### src/rtl/reg_writeback_pkg.sv
// Shared definitions for the register writeback block: regfile write-enable
// encoding, register address/data widths and the result record carried
// through the load buffer.
package reg_writeback_pkg;

  localparam int REG_ADDR_W = 5;
  localparam int REG_DATA_W = 32;

  // Same write-enable encoding the regfile decodes on its write port
  localparam logic REG_WRITE_EN  = 1'b1;
  localparam logic REG_WRITE_DIS = 1'b0;

  typedef logic [REG_ADDR_W-1:0] reg_addr_t;
  typedef logic [REG_DATA_W-1:0] reg_data_t;

  typedef struct packed {
    reg_addr_t rd;
    reg_data_t data;
  } wb_result_t;

  // Decode a destination register to a one-hot scoreboard mask; x0 never
  // produces a bit because it is hardwired to zero in the regfile
  function automatic logic [31:0] reg_onehot(input reg_addr_t rd);
    logic [31:0] mask;
    mask = 32'd1 << rd;
    mask[0] = 1'b0;
    return mask;
  endfunction

endpackage

### src/rtl/wb_ld_fifo.sv
// Small synchronous FIFO buffering completed load results until they win the
// regfile write port. The head is read straight from storage, so an entry
// pushed at an edge can only be popped from the following cycle onwards.
module wb_ld_fifo
  import reg_writeback_pkg::*;
#(
  parameter int DEPTH = 2
) (
  input  logic       i_clock,
  input  logic       i_reset,
  input  logic       i_push,
  input  wb_result_t i_entry,
  input  logic       i_pop,
  output wb_result_t o_head,
  output logic       o_full,
  output logic       o_empty
);

  localparam int AW = (DEPTH > 1) ? $clog2(DEPTH) : 1;

  wb_result_t    mem [DEPTH];
  logic [AW-1:0] wr_ptr;
  logic [AW-1:0] rd_ptr;
  logic [AW:0]   count;
  logic          do_push;
  logic          do_pop;

  assign o_full  = (count == (AW+1)'(DEPTH));
  assign o_empty = (count == '0);

  // A full FIFO refuses a push even when the head is leaving this cycle
  assign do_push = i_push & ~o_full;
  assign do_pop  = i_pop & ~o_empty;
  assign o_head  = mem[rd_ptr];

  // Pointer and occupancy tracking; power-of-two depth lets pointers wrap naturally
  always_ff @(posedge i_clock) begin
    if (i_reset) begin
      wr_ptr <= '0;
      rd_ptr <= '0;
      count  <= '0;
    end else begin
      if (do_push) wr_ptr <= wr_ptr + 1'b1;
      if (do_pop)  rd_ptr <= rd_ptr + 1'b1;
      case ({do_push, do_pop})
        2'b10:   count <= count + 1'b1;
        2'b01:   count <= count - 1'b1;
        default: count <= count;
      endcase
    end
  end

  // Entry storage needs no reset; occupancy decides what is valid
  always_ff @(posedge i_clock) begin
    if (do_push) mem[wr_ptr] <= i_entry;
  end

endmodule

### src/rtl/reg_writeback.sv
// Writeback arbiter for the single regfile write port. ALU results normally
// win; load results wait in a small FIFO and are forced through once the head
// has lost arbitration STARVE_LIMIT cycles in a row. A 32-bit pending-write
// scoreboard lets decode stall on RAW/WAW hazards against in-flight writes.
module reg_writeback
  import reg_writeback_pkg::*;
#(
  parameter int LD_FIFO_DEPTH = 2,
  parameter int STARVE_LIMIT  = 4
) (
  input  logic        i_clock,
  input  logic        i_reset,
  input  logic        i_issue_valid,
  input  logic        i_issue_wb,
  input  logic [4:0]  i_issue_rd,
  input  logic [4:0]  i_rs1,
  input  logic [4:0]  i_rs2,
  output logic        o_stall,
  input  logic        i_alu_valid,
  input  logic [4:0]  i_alu_rd,
  input  logic [31:0] i_alu_data,
  output logic        o_alu_ready,
  input  logic        i_ld_valid,
  input  logic [4:0]  i_ld_rd,
  input  logic [31:0] i_ld_data,
  output logic        o_ld_ready,
  output logic        o_readwrite,
  output logic [4:0]  o_writereg,
  output logic [31:0] o_writedata
);

  localparam int            SW         = $clog2(STARVE_LIMIT + 1);
  localparam logic [SW-1:0] STARVE_MAX = SW'(STARVE_LIMIT);

  logic [31:0]   pending;
  logic [SW-1:0] starve_cnt;

  wb_result_t    ld_entry;
  wb_result_t    ld_head;
  logic          ld_full;
  logic          ld_empty;

  logic          starved;
  logic          alu_win;
  logic          ld_win;
  logic          have_win;
  reg_addr_t     win_rd;
  reg_data_t     win_data;
  logic          issue_accept;
  logic [31:0]   set_mask;
  logic [31:0]   clr_mask;

  assign ld_entry   = '{rd: i_ld_rd, data: i_ld_data};
  assign o_ld_ready = ~ld_full;

  wb_ld_fifo #(
    .DEPTH (LD_FIFO_DEPTH)
  ) u_ld_fifo (
    .i_clock (i_clock),
    .i_reset (i_reset),
    .i_push  (i_ld_valid),
    .i_entry (ld_entry),
    .i_pop   (ld_win),
    .o_head  (ld_head),
    .o_full  (ld_full),
    .o_empty (ld_empty)
  );

  // Hazard check against outstanding writes; x0 sources and destinations never stall
  always_comb begin
    o_stall = i_issue_valid &
              (((i_rs1 != '0) & pending[i_rs1]) |
               ((i_rs2 != '0) & pending[i_rs2]) |
               (i_issue_wb & (i_issue_rd != '0) & pending[i_issue_rd]));
  end

  // Pick at most one source: ALU first unless the load head has waited too long
  always_comb begin
    starved     = (starve_cnt == STARVE_MAX);
    o_alu_ready = ~starved;
    alu_win     = i_alu_valid & ~starved;
    ld_win      = ~ld_empty & (starved | ~i_alu_valid);
    have_win    = alu_win | ld_win;
    win_rd      = ld_win ? ld_head.rd   : i_alu_rd;
    win_data    = ld_win ? ld_head.data : i_alu_data;
  end

  // Scoreboard update masks; x0 is filtered out inside reg_onehot
  always_comb begin
    issue_accept = i_issue_valid & i_issue_wb & ~o_stall;
    set_mask     = issue_accept ? reg_onehot(i_issue_rd) : '0;
    clr_mask     = have_win ? reg_onehot(win_rd) : '0;
  end

  // Pending bits clear as their write is registered; a same-edge reissue keeps the bit set
  always_ff @(posedge i_clock) begin
    if (i_reset) begin
      pending <= '0;
    end else begin
      pending <= (pending & ~clr_mask) | set_mask;
    end
  end

  // Count how long a waiting load head has been passed over, saturating at the limit
  always_ff @(posedge i_clock) begin
    if (i_reset) begin
      starve_cnt <= '0;
    end else if (ld_empty | ld_win) begin
      starve_cnt <= '0;
    end else if (starve_cnt != STARVE_MAX) begin
      starve_cnt <= starve_cnt + 1'b1;
    end
  end

  // Register the winning write for one cycle; writes to x0 are swallowed and address/data hold
  always_ff @(posedge i_clock) begin
    if (i_reset) begin
      o_readwrite <= REG_WRITE_DIS;
      o_writereg  <= '0;
      o_writedata <= '0;
    end else if (have_win && (win_rd != '0)) begin
      o_readwrite <= REG_WRITE_EN;
      o_writereg  <= win_rd;
      o_writedata <= win_data;
    end else begin
      o_readwrite <= REG_WRITE_DIS;
    end
  end

endmodule
### config.mk
export PLATFORM = asap7
export DESIGN_NAME = reg_writeback
export DESIGN_NICKNAME = d
export VERILOG_FILES = /design/src/rtl/reg_writeback_pkg.sv /design/src/rtl/wb_ld_fifo.sv /design/src/rtl/reg_writeback.sv
export SDC_FILE = /design/constraint.sdc
export NUM_CORES = 1
export LEC_CHECK = 0
export ABC_AREA = 1
export ABC_CLOCK_PERIOD_IN_PS = 370
export BUFFER_PORTS_ARGS = -buffer_cell BUFx2_ASAP7_75t_R
export CORE_MARGIN = 2.5
export CORE_UTILIZATION = 59
export CORNER = BC
export DETAILED_ROUTE_END_ITERATION = 10
export GPL_TIMING_DRIVEN = 0
export PLACE_DENSITY = 0.83
export SETUP_SLACK_MARGIN = 40.0
export SLEW_MARGIN = 0
export SYNTH_ARGS = -nofsm -noshare
export SYNTH_HDL_FRONTEND = slang
export SYNTH_HIERARCHICAL = 1
export SYNTH_MINIMUM_KEEP_SIZE = 0
export SYNTH_SLANG_ARGS = --single-unit
### constraint.sdc
# times in ps, capacitances in fF
create_clock -name i_clock -period 370 [get_ports i_clock]
set_input_delay 55.5 -clock i_clock [delete_from_list [all_inputs] [get_ports i_clock]]
set_output_delay 55.5 -clock i_clock [all_outputs]
set_load 1 [all_outputs]
==> impl_metrics.py <==
metrics = {
    "timing": {
        "finalHoldViolCount": 0,
        "finalClockSkew_ps": 5.53,
        "timing.final.ws_setup_ps": 49.2,
        "max_freq_ghz": 3.12,
        "slew_viol_final": 0,
        "final.period_utilization_pct": 86.7,
        "setup_viol": 0,
        "rsz0062_at_grt": "false",
        "relSlewSlack_pct": 79.1,
        "tightestPinTransition_ps": 67.0,
        "setup_tns_ps": 0,
        "fin_crit_ps": 321,
    },
    "logic_synthesis": {
        "synth_most_common_cell": "NAND2x1",
        "syn-cell-area_um2": 133,
        "synth.top_cells.by_count": "168 x NAND2x1, 151 x DFFHQNx1, 119 x INVx1, 119 x OAI21x1, 111 x AO21x1",
        "synth_top_area_share_pct": 33.1,
        "synthCells": 1097,
        "avgSynthCellArea_um2": 0.121,
        "synth_seq_cells": 151,
        "synthTopCellsByArea": "DFFHQNx1 33%, NAND2x1 11%, OAI21x1 10%",
        "synth_compound_area_share_pct": 28.6,
        "synth-simple-area-share_pct": 29.3,
        "synthAdderAreaFrac_pct": 0,
        "yosys.area.top_type": "DFFHQNx1",
        "yosys.cell_types.count": 26,
        "synth-async-reset-ratio_pct": 0,
        "syn-num-nets": 1192,
        "synth_comb_area_leader": "simple AND/OR/NAND/NOR gates",
        "synthFlopType": "DFFHQNx1",
        "yosys.area_share.xor_xnor_pct": 0.120,
        "seq_area_frac_synth_pct": 33.1,
        "yosys_warnings": 33,
    },
    "route": {
        "ant_nets": 0,
        "vias": 9784,
        "drt_iter0_drc": 185,
        "remaining_drc_errors": 0,
        "detail_route.wirelength_mm": 3.18,
        "viasPerCell": 7.15,
        "drt_pass1_iterations": 4,
        "wl_per_cell_um": 2.32,
    },
    "critical_path": {
        "rr_endpoint": "o_writedata[6]",
        "path_cells": "AND2x2, INVx1, NAND2x2, BUFx3, OAI21x1, OR4x1, NAND2x2, NAND2x2, BUFx6f, NAND2x1, AOI21x1",
        "worstSetupStartpointType": "flop",
        "critical-path-slowest-cell": "DFFHQNx1",
        "reg2regPathDepth": 11,
        "crit_type": "reg -> reg",
        "r2r_start": "u_ld_fifo/count[0]",
        "arrival_ps": 379,
        "crit_required_ps": 428,
        "rrSetupSlack_ps": 49,
        "critPathMaxStageDelay_ps": 50,
        "cp_max_fo": 10,
        "cpMostUsedCell": "NAND2x2",
        "critPathCaptureType": "flop",
    },
    "die": {
        "dieHeight_um": 20.0,
        "pin_count": 136,
        "die_area_um2": 401,
        "core_um2": 218,
        "rows": 54,
        "start_util_pct": 61.1,
        "die_x_um": 20.0,
    },
    "outcome": {
        "status": "finished clean",
    },
    "cts": {
        "root_buffer": "BUFx4",
        "clockBufferDepth": 2,
        "cts_tree": "done",
        "clk_latency_ps": 65,
        "cts_buffers": 17,
        "path_clk_slew_ps": 14,
        "clkSinkCount": 151,
        "htreeDepth": 4,
    },
    "placement": {
        "place.gp.congestion": 0.597,
        "numPortBuffers": 126,
        "place_hpwl_mm": 2.52,
        "place_ws_ps": 41.4,
    },
    "global_route": {
        "grt_pass1_wl_mm": 4.79,
        "overflow": 0,
        "grt_max_degree": 17,
        "groute.usage.overall_pct": 9.30,
        "grt_pass1_vias": 8984,
    },
    "min_path": {
        "min_from": "i_ld_data[14]",
        "holdPathStages": 3,
        "hold-path-endpoint": "u_ld_fifo/mem[1][14]",
        "hp-class": "in -> reg",
    },
    "cells_and_area": {
        "drive_gt1_share_pct": 21.4,
        "nets": 1342,
        "syn_to_final_growth_pct": 14.3,
        "fin_util_pct": 69.8,
        "n_antenna_cell": 0,
    },
    "power": {
        "ir_drop_mv": 6.06,
        "leakage_uw": 0.0878,
        "p_per_area_nw_per_um2": 12900,
    },
    "job": {
        "maxCapViolCount": 0,
    },
}
metal layers:
layer	vias up	routed length, µm	track usage, %
M2	5150	1160	20.1
M3	621	1450	17.7
M7	-	0	0
M1	3909	-	-
M5	0	211	4.11
M4	104	360	3.73
M6	0	0	0
what timing repair did:
item | 4_1_cts | 5_1_grt
hold buffers | 0 | 0
setup buffers | 0 | 5
gates resized for setup | 0 | 1
endpoints found under the setup margin | 0 | 15
report_power, final:
| group | switching (µW) | internal [µW] |
|---|---|---|
| sequential | 69.6 | 762 |
| clock | 281 | 347 |
| combinational | 307 | 202 |
| total | 658 | 1310 |
worst max path at each step:
stage | endpoint | startpoint | cells after the start
after detailed placement | o_writedata[13] | u_ld_fifo/count[0] | 11
after floorplan | o_writereg[1] | u_ld_fifo/count[0] | 11
after global placement | o_writedata[6] | u_ld_fifo/count[0] | 11
final | o_writedata[6] | u_ld_fifo/count[0] | 11
after global routing | o_writedata[13] | u_ld_fifo/count[0] | 11
after CTS | o_writedata[11] | u_ld_fifo/count[0] | 10
layout by cell type, fill, tap and decap left out, drive strengths merged:
cell and count:
AND2 14, AND3 57, AND4 14, AO21 111
AOI21 103, AOI211 4, BUF 232, CKINVDC 4
DFFHQN 151, INV 127, NAND2 173, NAND3 50
NOR2 78, NOR3 4, OA21 5, OAI21 119
OAI22 9, OR2 1, OR3 2, OR4 1
XOR2 1
logic make-up (layout without fill, tap and decap cells):
family / after synthesis / count (layout)
and+or+nand+nor: 394 / 394
AOI/OAI and AO/OA: 351 / 351
buffers and inverters: 200 / 363
DFF: 151 / 151
xor gates and xnor gates: 1 / 1
state kept, by name, indices dropped and copies added, names as in the netlist, named ones only:
register,cells
o_readwrite,1
o_writedata,32
o_writereg,5
pending,31
starve_cnt,3
u_ld_fifo/count,2
u_ld_fifo/mem,74
u_ld_fifo/rd_ptr,1
u_ld_fifo/wr_ptr,1
per-stage QoR:
stage	cell area [µm²]	hold slack, ps	total power (µW)	cells
final	152	6.26	1970	1368
after global routing	152	1.44	2020	1368
after CTS	152	5.71	1970	1363
after detailed placement	146	35.0	1350	1331
after global placement	146	34.7	1350	1331
after floorplan	133	34.0	1250	1097
cell type report:
| class | instances | area [µm²] |
|---|---|---|
| multi-input cells | 746 | 77.3 |
| fillers | 1201 | 65.8 |
| flip-flops and latches | 151 | 44.0 |
| repair buffers | 131 | 9.62 |
| plain buffers | 80 | 6.68 |
| inverters | 120 | 5.26 |
| clock buffers | 21 | 4.27 |
| well taps | 108 | 3.15 |
| clock inverters | 11 | 2.03 |
worst max-delay path, delay by kind of cell, from the launching register on:
family                 cells  cell delay [ps]
AOI/OAI and AO/OA          2               26
buffers and inverters      3               71
DFF                        1               50
and+or+nand+nor            6              159
No activity file was read; power rests on OpenSTA's default activity.
